**src/rtl/id_stage_pipe_pkg.sv**
```systemverilog
// id_pkg: opcode constants, instruction field layout and immediate sign extension for the ID stage.
package id_pkg;
    localparam logic [3:0] OP_R   = 4'b0000;
    localparam logic [3:0] OP_LW  = 4'b0100;
    localparam logic [3:0] OP_SW  = 4'b0101;
    localparam logic [3:0] OP_BEQ = 4'b0110;
    localparam int IMM_MSB = 5;
    typedef struct packed {
        logic [3:0] opcode;
        logic [2:0] rs;
        logic [2:0] rt;
        logic [2:0] rd;
        logic [2:0] funct;
    } instr_t;
    function automatic logic [63:0] sign_ext6(input logic [IMM_MSB:0] imm);
        return {{(63-IMM_MSB){imm[IMM_MSB]}}, imm};
    endfunction
endpackage

```
**src/rtl/id_stage_pipe_if.sv**
```systemverilog
// id_stage_pipe_if: IF-side handshake, write-back port and ID/EX outputs of the decode stage.
interface id_stage_pipe_if #(parameter int DATA_W = 16, parameter int REG_ADDR_W = 3);
    logic                  if_valid;
    logic [15:0]           instruction;
    logic                  if_ready;
    logic                  wb_we;
    logic [REG_ADDR_W-1:0] wb_addr;
    logic [DATA_W-1:0]     wb_data;
    logic                  ex_ready;
    logic                  id_valid;
    logic [3:0]            id_opcode;
    logic [2:0]            id_funct;
    logic [REG_ADDR_W-1:0] id_rs_addr;
    logic [REG_ADDR_W-1:0] id_rt_addr;
    logic [REG_ADDR_W-1:0] id_rd_addr;
    logic [DATA_W-1:0]     id_rs_data;
    logic [DATA_W-1:0]     id_rt_data;
    logic [DATA_W-1:0]     id_imm;
    logic                  id_is_load;
    logic                  hazard_stall;
    modport slave (
        input  if_valid, instruction, wb_we, wb_addr, wb_data, ex_ready,
        output if_ready, id_valid, id_opcode, id_funct, id_rs_addr, id_rt_addr, id_rd_addr,
               id_rs_data, id_rt_data, id_imm, id_is_load, hazard_stall
    );
    modport master (
        output if_valid, instruction, wb_we, wb_addr, wb_data, ex_ready,
        input  if_ready, id_valid, id_opcode, id_funct, id_rs_addr, id_rt_addr, id_rd_addr,
               id_rs_data, id_rt_data, id_imm, id_is_load, hazard_stall
    );
endinterface

```
**src/rtl/id_stage_pipe_regfile_bypass.sv**
```systemverilog
// regfile_bypass: 2-read/1-write register file with write-through bypass and optional hardwired-zero R0.
module regfile_bypass #(
    parameter int DATA_W     = 16,
    parameter int REG_ADDR_W = 3,
    parameter bit ZERO_REG   = 1'b1
) (
    input  logic                  i_clk,
    input  logic                  i_rst_n,
    input  logic                  i_we,
    input  logic [REG_ADDR_W-1:0] i_waddr,
    input  logic [DATA_W-1:0]     i_wdata,
    input  logic [REG_ADDR_W-1:0] i_raddr_a,
    input  logic [REG_ADDR_W-1:0] i_raddr_b,
    output logic [DATA_W-1:0]     o_rdata_a,
    output logic [DATA_W-1:0]     o_rdata_b
);
    localparam int NUM_REGS = 2**REG_ADDR_W;
    logic [DATA_W-1:0] r_regs [NUM_REGS];
    logic              w_we_ok;
    assign w_we_ok = i_we && !(ZERO_REG && i_waddr == '0);
    always_ff @(posedge i_clk or negedge i_rst_n) begin
        if (!i_rst_n) r_regs <= '{default: '0};
        else if (w_we_ok) r_regs[i_waddr] <= i_wdata;
    end
    assign o_rdata_a = (w_we_ok && i_waddr == i_raddr_a) ? i_wdata :
                       (ZERO_REG && i_raddr_a == '0) ? '0 : r_regs[i_raddr_a];
    assign o_rdata_b = (w_we_ok && i_waddr == i_raddr_b) ? i_wdata :
                       (ZERO_REG && i_raddr_b == '0) ? '0 : r_regs[i_raddr_b];
endmodule

```
**src/rtl/id_stage_pipe.sv**
```systemverilog
// id_stage_pipe: decode stage with register file, ID/EX pipeline register, valid/ready flow control
// and one-bubble load-use hazard insertion.
module id_stage_pipe
    import id_pkg::*;
#(
    parameter int DATA_W     = 16,
    parameter int REG_ADDR_W = 3,
    parameter bit ZERO_REG   = 1'b1
) (
    input logic          i_clock,
    input logic          i_reset_n,
    id_stage_pipe_if.slave bus
);
    instr_t                w_ins;
    logic [REG_ADDR_W-1:0] w_rs, w_rt, w_rd, w_dst;
    logic [DATA_W-1:0]     w_rs_data, w_rt_data;
    logic                  w_reads_rt, w_hazard, w_adv, w_load, w_wb_ok;
    logic                  r_valid, r_is_load;
    logic [3:0]            r_opcode;
    logic [2:0]            r_funct;
    logic [REG_ADDR_W-1:0] r_rs_addr, r_rt_addr, r_rd_addr;
    logic [DATA_W-1:0]     r_rs_data, r_rt_data, r_imm;
    assign w_ins = instr_t'(bus.instruction);
    assign w_rs  = REG_ADDR_W'(w_ins.rs);
    assign w_rt  = REG_ADDR_W'(w_ins.rt);
    assign w_rd  = REG_ADDR_W'(w_ins.rd);
    assign w_dst = (w_ins.opcode == OP_R) ? w_rd : w_rt;
    assign w_reads_rt = (w_ins.opcode == OP_R) || (w_ins.opcode == OP_SW) || (w_ins.opcode == OP_BEQ);
    // A load in ID/EX blocks any consumer of its destination; the bubble it causes clears r_valid
    assign w_hazard = r_valid && r_is_load && (r_rd_addr != '0 || !ZERO_REG) &&
                      (w_rs == r_rd_addr || (w_reads_rt && w_rt == r_rd_addr)) && bus.if_valid;
    assign w_adv   = !r_valid || bus.ex_ready;
    assign w_load  = w_adv && bus.if_valid && !w_hazard;
    assign w_wb_ok = bus.wb_we && !(ZERO_REG && bus.wb_addr == '0);
    regfile_bypass #(.DATA_W(DATA_W), .REG_ADDR_W(REG_ADDR_W), .ZERO_REG(ZERO_REG)) u_rf (
        .i_clk     (i_clock),
        .i_rst_n   (i_reset_n),
        .i_we      (bus.wb_we),
        .i_waddr   (bus.wb_addr),
        .i_wdata   (bus.wb_data),
        .i_raddr_a (w_rs),
        .i_raddr_b (w_rt),
        .o_rdata_a (w_rs_data),
        .o_rdata_b (w_rt_data)
    );
    always_ff @(posedge i_clock or negedge i_reset_n) begin
        if (!i_reset_n) begin
            r_valid   <= 1'b0;
            r_is_load <= 1'b0;
            r_opcode  <= '0;
            r_funct   <= '0;
            r_rs_addr <= '0;
            r_rt_addr <= '0;
            r_rd_addr <= '0;
            r_rs_data <= '0;
            r_rt_data <= '0;
            r_imm     <= '0;
        end else if (w_adv) begin
            r_valid <= w_load;
            if (w_load) begin
                r_is_load <= (w_ins.opcode == OP_LW);
                r_opcode  <= w_ins.opcode;
                r_funct   <= w_ins.funct;
                r_rs_addr <= w_rs;
                r_rt_addr <= w_rt;
                r_rd_addr <= w_dst;
                r_rs_data <= w_rs_data;
                r_rt_data <= w_rt_data;
                r_imm     <= DATA_W'(sign_ext6(bus.instruction[IMM_MSB:0]));
            end
        end else begin
            // Held operands track write-back so EX never consumes a stale value
            if (w_wb_ok && bus.wb_addr == r_rs_addr) r_rs_data <= bus.wb_data;
            if (w_wb_ok && bus.wb_addr == r_rt_addr) r_rt_data <= bus.wb_data;
        end
    end
    assign bus.if_ready     = w_adv && !w_hazard;
    assign bus.hazard_stall = w_adv && w_hazard;
    assign bus.id_valid     = r_valid;
    assign bus.id_is_load   = r_is_load;
    assign bus.id_opcode    = r_opcode;
    assign bus.id_funct     = r_funct;
    assign bus.id_rs_addr   = r_rs_addr;
    assign bus.id_rt_addr   = r_rt_addr;
    assign bus.id_rd_addr   = r_rd_addr;
    assign bus.id_rs_data   = r_rs_data;
    assign bus.id_rt_data   = r_rt_data;
    assign bus.id_imm       = r_imm;
endmodule
```
**src/flat_wrapper.sv**
```systemverilog
// flat-port wrapper written by rule: the top's interface ports become plain ports
module id_stage_pipe_flat import id_pkg::*;
#(
    parameter int DATA_W     = 16,
    parameter int REG_ADDR_W = 3,
    parameter bit ZERO_REG   = 1'b1
)
  (i_clock, i_reset_n, bus_if_valid, bus_instruction, bus_wb_we, bus_wb_addr, bus_wb_data, bus_ex_ready, bus_if_ready, bus_id_valid, bus_id_opcode, bus_id_funct, bus_id_rs_addr, bus_id_rt_addr, bus_id_rd_addr, bus_id_rs_data, bus_id_rt_data, bus_id_imm, bus_id_is_load, bus_hazard_stall);
  id_stage_pipe_if #(.DATA_W(DATA_W), .REG_ADDR_W(REG_ADDR_W)) bus_i ();
  input logic i_clock;
  input logic i_reset_n;
  input wire logic [$bits(bus_i.if_valid)-1:0] bus_if_valid;
  input wire logic [$bits(bus_i.instruction)-1:0] bus_instruction;
  input wire logic [$bits(bus_i.wb_we)-1:0] bus_wb_we;
  input wire logic [$bits(bus_i.wb_addr)-1:0] bus_wb_addr;
  input wire logic [$bits(bus_i.wb_data)-1:0] bus_wb_data;
  input wire logic [$bits(bus_i.ex_ready)-1:0] bus_ex_ready;
  output wire logic [$bits(bus_i.if_ready)-1:0] bus_if_ready;
  output wire logic [$bits(bus_i.id_valid)-1:0] bus_id_valid;
  output wire logic [$bits(bus_i.id_opcode)-1:0] bus_id_opcode;
  output wire logic [$bits(bus_i.id_funct)-1:0] bus_id_funct;
  output wire logic [$bits(bus_i.id_rs_addr)-1:0] bus_id_rs_addr;
  output wire logic [$bits(bus_i.id_rt_addr)-1:0] bus_id_rt_addr;
  output wire logic [$bits(bus_i.id_rd_addr)-1:0] bus_id_rd_addr;
  output wire logic [$bits(bus_i.id_rs_data)-1:0] bus_id_rs_data;
  output wire logic [$bits(bus_i.id_rt_data)-1:0] bus_id_rt_data;
  output wire logic [$bits(bus_i.id_imm)-1:0] bus_id_imm;
  output wire logic [$bits(bus_i.id_is_load)-1:0] bus_id_is_load;
  output wire logic [$bits(bus_i.hazard_stall)-1:0] bus_hazard_stall;
  assign bus_i.if_valid = bus_if_valid;
  assign bus_i.instruction = bus_instruction;
  assign bus_i.wb_we = bus_wb_we;
  assign bus_i.wb_addr = bus_wb_addr;
  assign bus_i.wb_data = bus_wb_data;
  assign bus_i.ex_ready = bus_ex_ready;
  assign bus_if_ready = bus_i.if_ready;
  assign bus_id_valid = bus_i.id_valid;
  assign bus_id_opcode = bus_i.id_opcode;
  assign bus_id_funct = bus_i.id_funct;
  assign bus_id_rs_addr = bus_i.id_rs_addr;
  assign bus_id_rt_addr = bus_i.id_rt_addr;
  assign bus_id_rd_addr = bus_i.id_rd_addr;
  assign bus_id_rs_data = bus_i.id_rs_data;
  assign bus_id_rt_data = bus_i.id_rt_data;
  assign bus_id_imm = bus_i.id_imm;
  assign bus_id_is_load = bus_i.id_is_load;
  assign bus_hazard_stall = bus_i.hazard_stall;
  id_stage_pipe #(.DATA_W(DATA_W), .REG_ADDR_W(REG_ADDR_W), .ZERO_REG(ZERO_REG)) u_core (.i_clock(i_clock), .i_reset_n(i_reset_n), .bus(bus_i));
endmodule
```
**config.mk**
```make
export PLATFORM = asap7
export DESIGN_NAME = id_stage_pipe_flat
export DESIGN_NICKNAME = d
export VERILOG_FILES = /design/src/rtl/id_stage_pipe_pkg.sv /design/src/rtl/id_stage_pipe_if.sv /design/src/rtl/id_stage_pipe_regfile_bypass.sv /design/src/rtl/id_stage_pipe.sv /design/src/flat_wrapper.sv
export SDC_FILE = /design/constraint.sdc
export NUM_CORES = 1
export LEC_CHECK = 0
export ABC_AREA = 1
export BUFFER_PORTS_ARGS = -buffer_cell BUFx2_ASAP7_75t_R
export CAP_MARGIN = 15
export CORE_UTILIZATION = 65
export CORNER = BC
export DETAILED_ROUTE_END_ITERATION = 10
export PLACE_DENSITY = 0.87
export SLEW_MARGIN = 40
export SYNTH_ARGS = -nofsm -noshare
export SYNTH_HDL_FRONTEND = slang
export SYNTH_SLANG_ARGS = --single-unit
```
**constraint.sdc**
```tcl
# times in ps, capacitances in fF
create_clock -name i_clock -period 500 [get_ports i_clock]
set_input_delay 100 -clock i_clock [delete_from_list [all_inputs] [get_ports i_clock]]
set_output_delay 100 -clock i_clock [all_outputs]
set_load 1 [all_outputs]
```
# Word level (Yosys, flattened, before mapping)

Index checks and enable logic that the tools add are counted.

$lt $le $gt $ge: 4
Equal/unequal tests: 10
Mux-type cells: 20
Bitwise operators: 3
Reductions and logical operators: 32

Operators with widths:

| kind                 | number |
|---|---|
| $mux W16             | 15 |
| $bwmux W128          | 1 |
| $bmux W16 S3         | 2 |
| $demux W16 S3        | 1 |
| $eq A3 B3 Y1         | 6 |
| $logic_and A1 B1 Y1  | 15 |
| $eq A4 B3 Y1 const B | 3 |
| $ge A4 B4 Y1 const B | 3 |
| $not A3 Y4           | 3 |
| $logic_not A3 Y1     | 3 |
| $reduce_and A2 Y1    | 3 |
| $logic_not A4 Y1     | 1 |
| $logic_or A1 B1 Y1   | 4 |
| $lt A4 B1 Y1 const B | 1 |
| $reduce_bool A2 Y1   | 2 |
| $logic_not A1 Y1     | 3 |
| $mux W3              | 1 |
| $reduce_bool A3 Y1   | 1 |
| $ne A2 B2 Y1 const B | 1 |

Register bits after elaboration: 184
Input port bits: 40
Output and inout port bits: 68
Logic and storage cells: 87

# Longest topological paths before layout

Gate-level depths: netlist of the first run.

Depth after elaboration: 11
Mapped depth: 11
Mapped depth without buffers: 9

# By module

Synthesis of the first run repeated with hierarchy kept, for this count alone.

Cell total of the unflattened synthesis: 1337
Area, all modules: 180.967 um^2

By module, submodules not included:

| module         | instances | cells each | area an instance (um^2) | seq. area each (um^2) |
|---|---|---|---|---|
| regfile_bypass | 1         | 954        | 124.878                 | 42.457 |
| id_stage_pipe  | 1         | 383        | 56.089                  | 20.091 |

# Least setup slack after synthesis of the first run

No wires, ideal clock.

Path kind: input-to-output
Start: input port bus_instruction[7]
End: output port bus_hazard_stall
Arrival time: 196.8 ps
Required time: 400.0 ps
Slack: 203.2 ps
Cell stages on the path: 6
Buffers on the path: 1
Cells stage by stage: BUFx4f > XNOR2x2 > NOR3x1 > NAND2x1 > AOI21x1 > AND2x2

Cells in the longest elaborated chain, start to end: 6

Ends and longest elaborated chain:

| what                | RTL line            | RTL |
|---|---|---|
| from (decl)         | flat_wrapper.sv:13  | `input wire logic [$bits(bus_i.instruction)-1:0] bus_instruction;` |
| $eq A3 B3 Y1        | id_stage_pipe.sv:31 | `(w_rs == r_rd_addr \|\| (w_reads_rt && w_rt == r_rd_addr)) && bus.if_valid;` |
| $logic_and A1 B1 Y1 | id_stage_pipe.sv:31 |  |
| $logic_or A1 B1 Y1  | id_stage_pipe.sv:31 |  |
| $logic_and A1 B1 Y1 | id_stage_pipe.sv:30 | `assign w_hazard = r_valid && r_is_load && (r_rd_addr != '0 \|\| !ZERO_REG) &&` |
| $logic_and A1 B1 Y1 | id_stage_pipe.sv:31 |  |
| $logic_and A1 B1 Y1 | id_stage_pipe.sv:78 | `assign bus.hazard_stall = w_adv && w_hazard;` |
| to (decl)           | flat_wrapper.sv:29  | `output wire logic [$bits(bus_i.hazard_stall)-1:0] bus_hazard_stall;` |

Every way passes these cells.

# Worst setup path after layout of the first run

Start: input port bus_instruction[9]
End: output port bus_hazard_stall

Cells in the longest elaborated chain, start to end: 5

Ends and longest elaborated chain:

| what                | RTL line |
|---|---|
| $eq A3 B3 Y1        | id_stage_pipe.sv:31 |
| $logic_or A1 B1 Y1  | id_stage_pipe.sv:31 |
| $logic_and A1 B1 Y1 | id_stage_pipe.sv:30 |
| $logic_and A1 B1 Y1 | id_stage_pipe.sv:31 |
| $logic_and A1 B1 Y1 | id_stage_pipe.sv:78 |

Every way passes these cells.

==> results of run 1 <==
[synth_stat cells]
library cell  instances
AND2x2               14
AND3x1                4
AO21x1              143
AOI21x1              28
AOI22x1              10
BUFx12f               3
BUFx2                66
BUFx3                10
BUFx4f                1
BUFx6f               10
DFFASRHQNx1         165
INVx1               172
INVx2                 3
NAND2x1             184
NAND2x2              49
NAND3x1              32
NOR2x1              162
NOR2x2                2
NOR3x1                3
OA21x2               98
OAI21x1              92
OAI22x1               4
OR3x1                 2
OR4x1                 2
TIEHIx1               1
XNOR2x2               7
XOR2x1                5
XOR2x2                7
[worst paths after layout]
path | end | slack, ps | startpoint | cells after the start
worst max-delay path | bus_hazard_stall | 140 | bus_instruction[9] | 7
worst min register to register | u_core.bus.id_opcode[3] | 49 | u_core.bus.id_opcode[3] | 2
min in group i_clock | u_core.bus.id_opcode[3] | 49 | u_core.bus.id_opcode[3] | 2
worst max register to register | u_core.bus.id_rs_data[12] | 243 | u_core.bus.id_rd_addr[2] | 8
worst min-delay path | u_core.u_rf.r_regs[9] | 40 | i_reset_n | 1
max in group asynchronous | u_core.bus.id_rs_data[1] | 366 | i_reset_n | 3
[worst max-delay path, cell delays in order]
cell and delay (ps):
BUFx2 47, XNOR2x2 36, NOR2x1 12, INVx1 10, AOI21x1 16, AND2x2 20
BUFx2 13
[area by class of cell]
class,count,area share
flip-flops and latches,165,0.341
well taps,116,0.0184
clock buffers,23,0.0219
multi-input cells,848,0.475
clock inverters,9,0.00572
tie cells,165,0.0393
inverters,175,0.0420
repair buffers,129,0.0563
[where the power goes]
group | internal, mW | total, mW | switching [mW]
Clock | 0.229 | 0.433 | 0.204
Combinational | 0.234 | 0.564 | 0.330
Sequential | 0.538 | 0.591 | 0.0535
Total | 1.00 | 1.59 | 0.587
[flip-flops by register name, summed over array words and instances (netlist names)]
name,cells
u_core.u_rf.r_regs,112
u_core.bus.id_rs_data,16
u_core.bus.id_rt_data,16
u_core.bus.id_imm,6
u_core.bus.id_opcode,4
u_core.bus.id_rd_addr,3
u_core.bus.id_rs_addr,3
u_core.bus.id_rt_addr,3
u_core.bus.id_is_load,1
u_core.bus.id_valid,1
[per-stage QoR]
stage | std cells | hold WS [ps]
floorplan | 1443 | 46.9
global placement | 1596 | 47.6
detailed placement | 1596 | 48.3
CTS | 1628 | 48.7
global route | 1630 | 38.7
finish | 1630 | 40.0
[layer usage]
metal  global-route usage  share of wire  vias up
M1                      -              -     4289
M3                  0.263           0.48     1027
M5                 0.0242          0.025        0
M7                      0              0        -
M4                 0.0423           0.18      103
M6                      0              0        0
M2                  0.326           0.32     6298
[logic make-up (layout without fill, tap and decap cells)]
logic type | after synthesis | after routing
simple gates | 454 | 454
other cells | 1 | 165
buf+inv | 265 | 336
xor+xnor | 19 | 19
flops | 165 | 165
compound gates | 375 | 375
[placed cells by master (no fill, tap or decap), types with 3 or more instances in the layout]
master / netlist / final
BUFx2: 66 / 110
INVx1: 172 / 172
OAI21x1: 92 / 92
NAND2x2: 49 / 54
XOR2x2: 7 / 7
NAND2x1: 184 / 179
XNOR2x2: 7 / 7
AND3x1: 4 / 4
AND2x2: 14 / 14
DFFASRHQNx1: 165 / 165
NAND3x1: 32 / 32
BUFx6f: 10 / 3
XOR2x1: 5 / 5
AOI22x1: 10 / 10
INVx3: 0 / 3
OA21x2: 98 / 98
NOR3x1: 3 / 3
INVx2: 3 / 3
BUFx10: 0 / 16
AOI21x1: 28 / 28
TIEHIx1: 1 / 165
BUFx3: 10 / 18
AO21x1: 143 / 143
NOR2x1: 162 / 162
INVx5: 0 / 5
OAI22x1: 4 / 4
==> reports/results.ini, run 1 <==
[status]
outcome = finished clean

[die]
dieArea_um2 = 322
std_cell_rows = 58
start_util = 0.665
die_h_um = 17.9
core_area_um2 = 249
die_w_um = 17.9
io_pins = 108

[synth]
synth-simple-area-share = 0.274
syn_area_um2 = 165
ys_top_cells_by_area = DFFASRHQNx1 (38%), NAND2x1 (9.7%), NOR2x1 (8.6%)
synthCells = 1279
synth-xor-area-share = 0.0189
avgSynthCellArea_um2 = 0.129
synth_compound_area_frac = 0.233
ys_ff_latch = 165
seq_area_frac_synth = 0.378
synth_top_area_cell = DFFASRHQNx1
synth_warnings = 1
synth_comb_area_leader = simple AND/OR/NAND/NOR gates
yosys.area.top_type_share = 0.378
synth.distinct_cells = 28
synthAdderAreaFrac = 0

[final_layout]
syn2layout_area_growth_pct = 11.0
final_util = 0.738
diodes = 0
layout-drive-gt1-share = 0.229
fin_nets = 1541
fill_cells = 1215
regArea_um2 = 62.5
postLayoutCellArea_um2 = 183
multiInputGateArea_um2 = 87.2

[clock_network]
clockRootBuffer = BUFx4
clk_pin_slew_worst_paths_ps = 15
cts.repair.resized = 0
hold_buffers = 0
cts_tree = done
clk_latency_ps = 64
h-tree-depth = 4
numCtsBuffers = 17
cts_buffer_depth = 2
clock-sinks = 165
postCtsSetupBuffers = 0

[global_routing]
grt_pass1_wl_um = 5520
grt-ovfl-total = 0
grt_pass1_vias = 10600
global_route.usage.total = 0.133
grt_max_degree = 79

[pwr]
p_per_area_mw_per_mm2 = 8660
peakVddDrop_uv = 3560
finalPower_mw = 1.59
power.leakage_nw = 90.7

[sta]
tightestPinTransition_ps = 170
period_minus_slack_ps = 360
hold_violations = 0
max_clock_freq_mhz = 2780
fin_ws_ps = 140
report.final.slew_viol_count = 0
period_share = 0.720
tns_ps = 0
rsz0062_at_grt = false
setup_viol = 0
fin_worst_skew_ps = 4.44
max_slew_margin = 0.470

[routing]
finalWirelength_um = 3510
wire_per_inst_um = 2.15
route.m3.wl_um = 1690
dr_wl_m4_um = 618
firstDrtPassIters = 6
drt-initial-drc-count = 278
ant_nets = 0
wl_m2_um = 1110
drc = 0
vias = 11700
avgViaCountPerCell = 7.19

[flow_run]
cap_violations = 0

[place]
portBuffers = 107
place_area_um2 = 178
place_ws_ps = 139
hpwl_um = 2460
globalplace.congestion = 0.582

[hold_path]
min_path_type = input port to asynchronous set/reset pin

[worst_setup_path]
criticalPathCategory = input port to output pin
worst-path-max-fanout = 28
arrival_ps = 260
cp_data_required_time_ps = 400
startpoint_type = input port
setup.worst_path.end_class = output pin

Power figures use the tool's default switching activity.
==> run 2, diff against run 1 <==
CORE_UTILIZATION = 55   (was 65)
PLACE_DENSITY = 0.79   (was 0.87)
clock period = 310 ps   (was 500 ps; I/O delays follow)
==> run 2 against run 1 <==
Critical endpoint unchanged. Register-to-register slack got worse by 170 ps. Combinational power rose by 62%. Clock power rose by 80%. Clock skew fell by 0.17 ps. Utilization fell by 10 points.
==> reports/results.ini, run 2 (synthesis gave the netlist of run 1 again) <==
[clock_network]
h-tree-depth = 4  ; unchanged
clockRootBuffer = BUFx4
clk_pin_slew_worst_paths_ps = 14  ; about the same
cts_buffer_depth = 2  ; unchanged
cts_tree = done
hold_buffers = 0  ; unchanged
clk_latency_ps = 64  ; about the same
numCtsBuffers = 17  ; unchanged
clock-sinks = 165  ; unchanged
postCtsSetupBuffers = 0  ; unchanged
cts.repair.resized = 0  ; unchanged

[sta]
tns_ps = 0  ; unchanged
setup_viol = 0  ; unchanged
fin_worst_skew_ps = 4.28  ; -0.167 ps
tightestPinTransition_ps = 143  ; -27.2 ps
rsz0062_at_grt = false
period_minus_slack_ps = 290
max_slew_margin = 0.555  ; +0.0850
fin_ws_ps = 20.2  ; -120 ps
fin_hold_ws_ps = 11.3  ; -28.7 ps
max_clock_freq_mhz = 3450
report.final.slew_viol_count = 0  ; unchanged
period_share = 0.935
hold_violations = 0  ; unchanged

[final_layout]
fin_nets = 1563  ; +1.4%
diodes = 0  ; unchanged
final_util = 0.635  ; -0.103
most-common-layout-cells = NAND2x1 (184), INVx1 (172), DFFASRHQNx1 (165), TIEHIx1 (165), NOR2x1 (162)
largest_register = u_core.u_rf.r_regs
syn2layout_area_growth_pct = 12.8
largest_reg_flops = 112  ; unchanged
fill_cells = 1588  ; +31%
layoutNonFillerInstCount = 1662  ; +2.0%
layout-drive-gt1-share = 0.236  ; +0.00779
postLayoutCellArea_um2 = 187  ; +1.7%
final_common_cell = NAND2x1

[routing]
drt-initial-drc-count = 371  ; +33%
firstDrtPassIters = 4  ; -2
drc = 0  ; unchanged
ant_nets = 0  ; unchanged
avgViaCountPerCell = 7.08  ; -1.5%
vias = 11800  ; +0.41%
wire_per_inst_um = 2.18  ; +1.3%
finalWirelength_um = 3620  ; +3.3%

[pwr]
switching_share = 0.364  ; -0.00618
intPower_mw = 1.68  ; +68%
finalPower_mw = 2.64  ; +66%
comb_power_share = 0.345  ; -0.010
p_seq_frac = 0.361  ; -0.011
p_clk_frac = 0.294  ; +0.021
peakVddDrop_uv = 5680  ; +60%
netSwitchingPower_mw = 0.961  ; +64%
power.leakage_nw = 93.2  ; +2.8%
p_per_area_mw_per_mm2 = 14200  ; +64%

[worst_setup_path]
criticalPathCategory = flop to output pin
arrival_ps = 228  ; -32 ps
worst-path-max-fanout = 4  ; -86%
r2r_cells = 8  ; unchanged
setup.worst_path.end_class = output pin
startpoint_type = flop
critPathLaunch = u_core.bus.id_rd_addr[1]
cp_data_required_time_ps = 248  ; -152 ps
r2r-start = u_core.bus.id_rd_addr[1]

[die]
core_area_um2 = 294  ; +18%
die_w_um = 19.3  ; +7.7%
dieArea_um2 = 374  ; +16%
start_util = 0.562  ; -0.102
io_pins = 108  ; unchanged
die_h_um = 19.3  ; +7.7%
std_cell_rows = 63  ; +8.6%

[global_routing]
grt_use_m3 = 0.252  ; -0.0117
use_m4 = 0.0271  ; -0.0152
grt_pass1_wl_um = 5580  ; +0.92%
grt-ovfl-total = 0  ; unchanged
global_route.usage.total = 0.120  ; -0.0132
grt_busiest_layer = M2
gr-usage-m2 = 0.286  ; -0.0407
grt_pass1_vias = 10400  ; -1.4%
grt_max_degree = 48  ; -39%

[place]
place_inst = 1630  ; +2.1%
globalplace.congestion = 0.600  ; +3.2%
place_ws_ps = 40.4  ; -98.3 ps
portBuffers = 107  ; unchanged
hpwl_um = 2620  ; +6.7%
place_area_um2 = 180  ; +1.4%

[hold_path]
min_path_type = input port to asynchronous set/reset pin

[flow_run]
cap_violations = 0  ; unchanged

[status]
outcome = finished clean

## run 2: cell types whose count changed in the layout (fill, tap and decap cells not counted), moves of 3 or more
cell,change
NAND2x2,-5
NAND2x1,+5
BUFx3,+17
INVx3,-3
BUFx6f,+7
BUFx12,+3
BUFx2,-4
## run 2: worst max-delay path: stages (launching register included)
cell	delay (ps)
DFFASRHQNx1	56
XOR2x2	28
NAND2x1	9
NOR2x1	11
INVx1	10
AOI21x1	15
AND2x2	20
BUFx2	14
## run 2: layout make-up
class	instances	area, µm²	share of cell area
Multi-Input combinational cell	848	86.9	0.466
Sequential cell	165	62.5	0.335
Timing Repair Buffer	151	12.2	0.0657
Inverter	175	7.70	0.0413
Tie cell	165	7.22	0.0387
Clock buffer	23	4.59	0.0246
Tap cell	126	3.67	0.0197
Clock inverter	9	1.59	0.00852
## run 2: final timing paths
check	slack, ps	endpoint
max	20	bus_hazard_stall
min	11	u_core.u_rf.r_regs[41]
max reg2reg	75	u_core.bus.id_rt_data[9]
min reg2reg	49	u_core.bus.id_opcode[2]
max in group asynchronous	207	u_core.bus.id_rt_data[0]
min in group i_clock	12	u_core.bus.id_imm[2]
## run 2: power by group through the flow
stage	logic [mW]	registers, mW	clock network [mW]
4_1_cts	0.911	0.954	0.782
6_report	0.912	0.954	0.778
3_5_place_dp	0.908	0.968	0
3_3_place_gp	0.897	0.967	0
5_1_grt	0.953	0.961	0.805
2_1_floorplan	0.754	0.958	0
## run 2: metal layers
metal	vias to the layer above	wire (µm)	part of all wire
M1	4331	-	-
M2	6484	1230	0.34
M3	880	1820	0.50
M4	70	495	0.14
M5	0	83	0.023
M6	0	0	0
M7	-	0	0
==> run 3, diff against run 2 <==
PLACE_DENSITY = unset   (was 0.79)
PLACE_DENSITY_LB_ADDON = 0.1   (was unset)
==> run 3 against run 2 <==
Cell area fell by 0.71%. First-iteration DRC count is 33% lower. Combinational power about the same. Total power shrank 2.6%. Highest routed layer unchanged. Utilization is 0.45 points lower.
==> reports/results.ini, run 3 (synthesis gave the netlist of run 1 again) <==
[status]
outcome = finished clean

[sta]
max_clock_freq_mhz = 3450  ; about the same
period_share = 0.936  ; about the same
rsz0062_at_grt = false
fin_worst_skew_ps = 4.70  ; +0.426 ps
max_slew_margin = 0.399  ; -0.156
hold_violations = 0  ; unchanged
report.final.slew_viol_count = 0  ; unchanged
setup_viol = 0  ; unchanged
tightestPinTransition_ps = 192  ; +49.9 ps
tns_ps = 0  ; unchanged
fin_hold_ws_ps = 11.2  ; -0.119 ps
period_minus_slack_ps = 290  ; +0.206 ps

[place]
portBuffers = 107  ; unchanged
place_area_um2 = 180  ; -0.18%
hpwl_um = 2600  ; -0.79%
place_inst = 1627  ; -0.18%
globalplace.congestion = 0.577  ; -3.9%

[global_routing]
grt_pass1_vias = 10300  ; -0.85%
grt-ovfl-total = 0  ; unchanged
grt_pass1_wl_um = 5680  ; +1.8%
global_route.usage.total = 0.123  ; +0.00318
grt_max_degree = 79  ; +65%

[die]
die_w_um = 19.3  ; unchanged
dieArea_um2 = 374  ; unchanged
io_pins = 108  ; unchanged
start_util = 0.562  ; unchanged
std_cell_rows = 63  ; unchanged
core_area_um2 = 294  ; unchanged
die_h_um = 19.3  ; unchanged

[worst_setup_path]
ff2ff_setup_slack_ps = 84  ; +9 ps
startpoint_type = flop
worst-path-max-fanout = 4  ; unchanged
setup.worst_path.end_class = output pin
cp_data_required_time_ps = 248  ; about the same
criticalPathCategory = flop to output pin
arrival_ps = 228  ; about the same

[final_layout]
final_common_cell = NAND2x1
largest_reg_flops = 112  ; unchanged
final_util = 0.630  ; -0.00451
largest_register = u_core.u_rf.r_regs
most-common-layout-cells = NAND2x1 (184), INVx1 (172), DFFASRHQNx1 (165), TIEHIx1 (165), NOR2x1 (162)
layoutNonFillerInstCount = 1659  ; -0.18%
syn2layout_area_growth_pct = 12.0
diodes = 0  ; unchanged
layout-drive-gt1-share = 0.235  ; -0.00149
fin_nets = 1561  ; -0.13%
postLayoutCellArea_um2 = 185  ; -0.71%

[clock_network]
clockRootBuffer = BUFx4
numCtsBuffers = 17  ; unchanged
cts_tree = done
clk_latency_ps = 65  ; about the same
postCtsSetupBuffers = 0  ; unchanged
cts.repair.resized = 0  ; unchanged
hold_buffers = 0  ; unchanged
clk_pin_slew_worst_paths_ps = 15  ; about the same
h-tree-depth = 4  ; unchanged
cts_buffer_depth = 2  ; unchanged
clock-sinks = 165  ; unchanged

[routing]
drc = 0  ; unchanged
vias = 11800  ; +0.22%
wire_per_inst_um = 2.25  ; +3.0%
finalWirelength_um = 3730  ; +2.8%
avgViaCountPerCell = 7.11  ; +0.40%
firstDrtPassIters = 4  ; unchanged
drt-initial-drc-count = 248  ; -33%
ant_nets = 0  ; unchanged

[pwr]
p_per_area_mw_per_mm2 = 13900  ; -1.9%
power.leakage_nw = 92.3  ; -0.95%
peakVddDrop_uv = 4730  ; -17%

[flow_run]
cap_violations = 0  ; unchanged

[hold_path]
min_path_type = input port to flop

[run 3: cell types whose count changed in the layout (fill, tap and decap cells not counted), moves of 2 or more]
cell          previous run  this run
BUFx8                    3         1
CKINVDCx5p33             2         0
INVx4                    1         4
BUFx12                   3         1
INVx3                    0         3
BUFx3                   35        33
[run 3: per-stage QoR]
stage / setup WS, ps / power (mW)
after CTS: 18.8 / 2.58
after detailed placement: 44.0 / 1.88
final: 20.0 / 2.57
after global placement: 45.3 / 1.87
after floorplan: 82.2 / 1.71
after global routing: 11.9 / 2.65
[run 3: worst paths after layout]
check	start	endpoint	cells after the start
min in group asynchronous	i_reset_n	u_core.u_rf.r_regs[72]	2
max in group asynchronous	i_reset_n	u_core.bus.id_rd_addr[2]	3
min reg2reg	u_core.bus.id_imm[0]	u_core.bus.id_imm[0]	2
max reg2reg	u_core.bus.id_rd_addr[2]	u_core.bus.id_rt_data[9]	8
max	u_core.bus.id_rd_addr[2]	bus_hazard_stall	7
min	bus_instruction[2]	u_core.bus.id_imm[2]	2
[run 3: where the power goes]
group	internal [mW]	leakage [nW]	switching [mW]
logic	0.378	68.9	0.534
registers	0.868	19.0	0.0849
clock network	0.367	4.44	0.343
total	1.61	92.3	0.962
[run 3: area by class of cell]
class / instances / area, µm²
Fill cell: 1727 / 109
Timing Repair Buffer: 149 / 12.0
Tie cell: 165 / 7.22
Clock buffer: 19 / 3.78
Multi-Input combinational cell: 848 / 86.9
Sequential cell: 165 / 62.5
Tap cell: 126 / 3.67
Clock inverter: 12 / 1.33
Inverter: 175 / 7.70
[run 3: routing by layer]
layer	global-route usage	up-vias	wire length [µm]
M7	0	-	0
M6	0	0	0
M5	0.0218	0	74
M3	0.247	792	1790
M2	0.308	6592	1400
M4	0.0262	78	464
M1	-	4329	-
[run 3: critical path: stages, from the launching register on]
cell	delay, ps
DFFASRHQNx1	54
XOR2x2	28
NAND2x1	10
NOR2x1	12
INVx1	10
AOI21x1	16
AND2x2	20
BUFx2	13
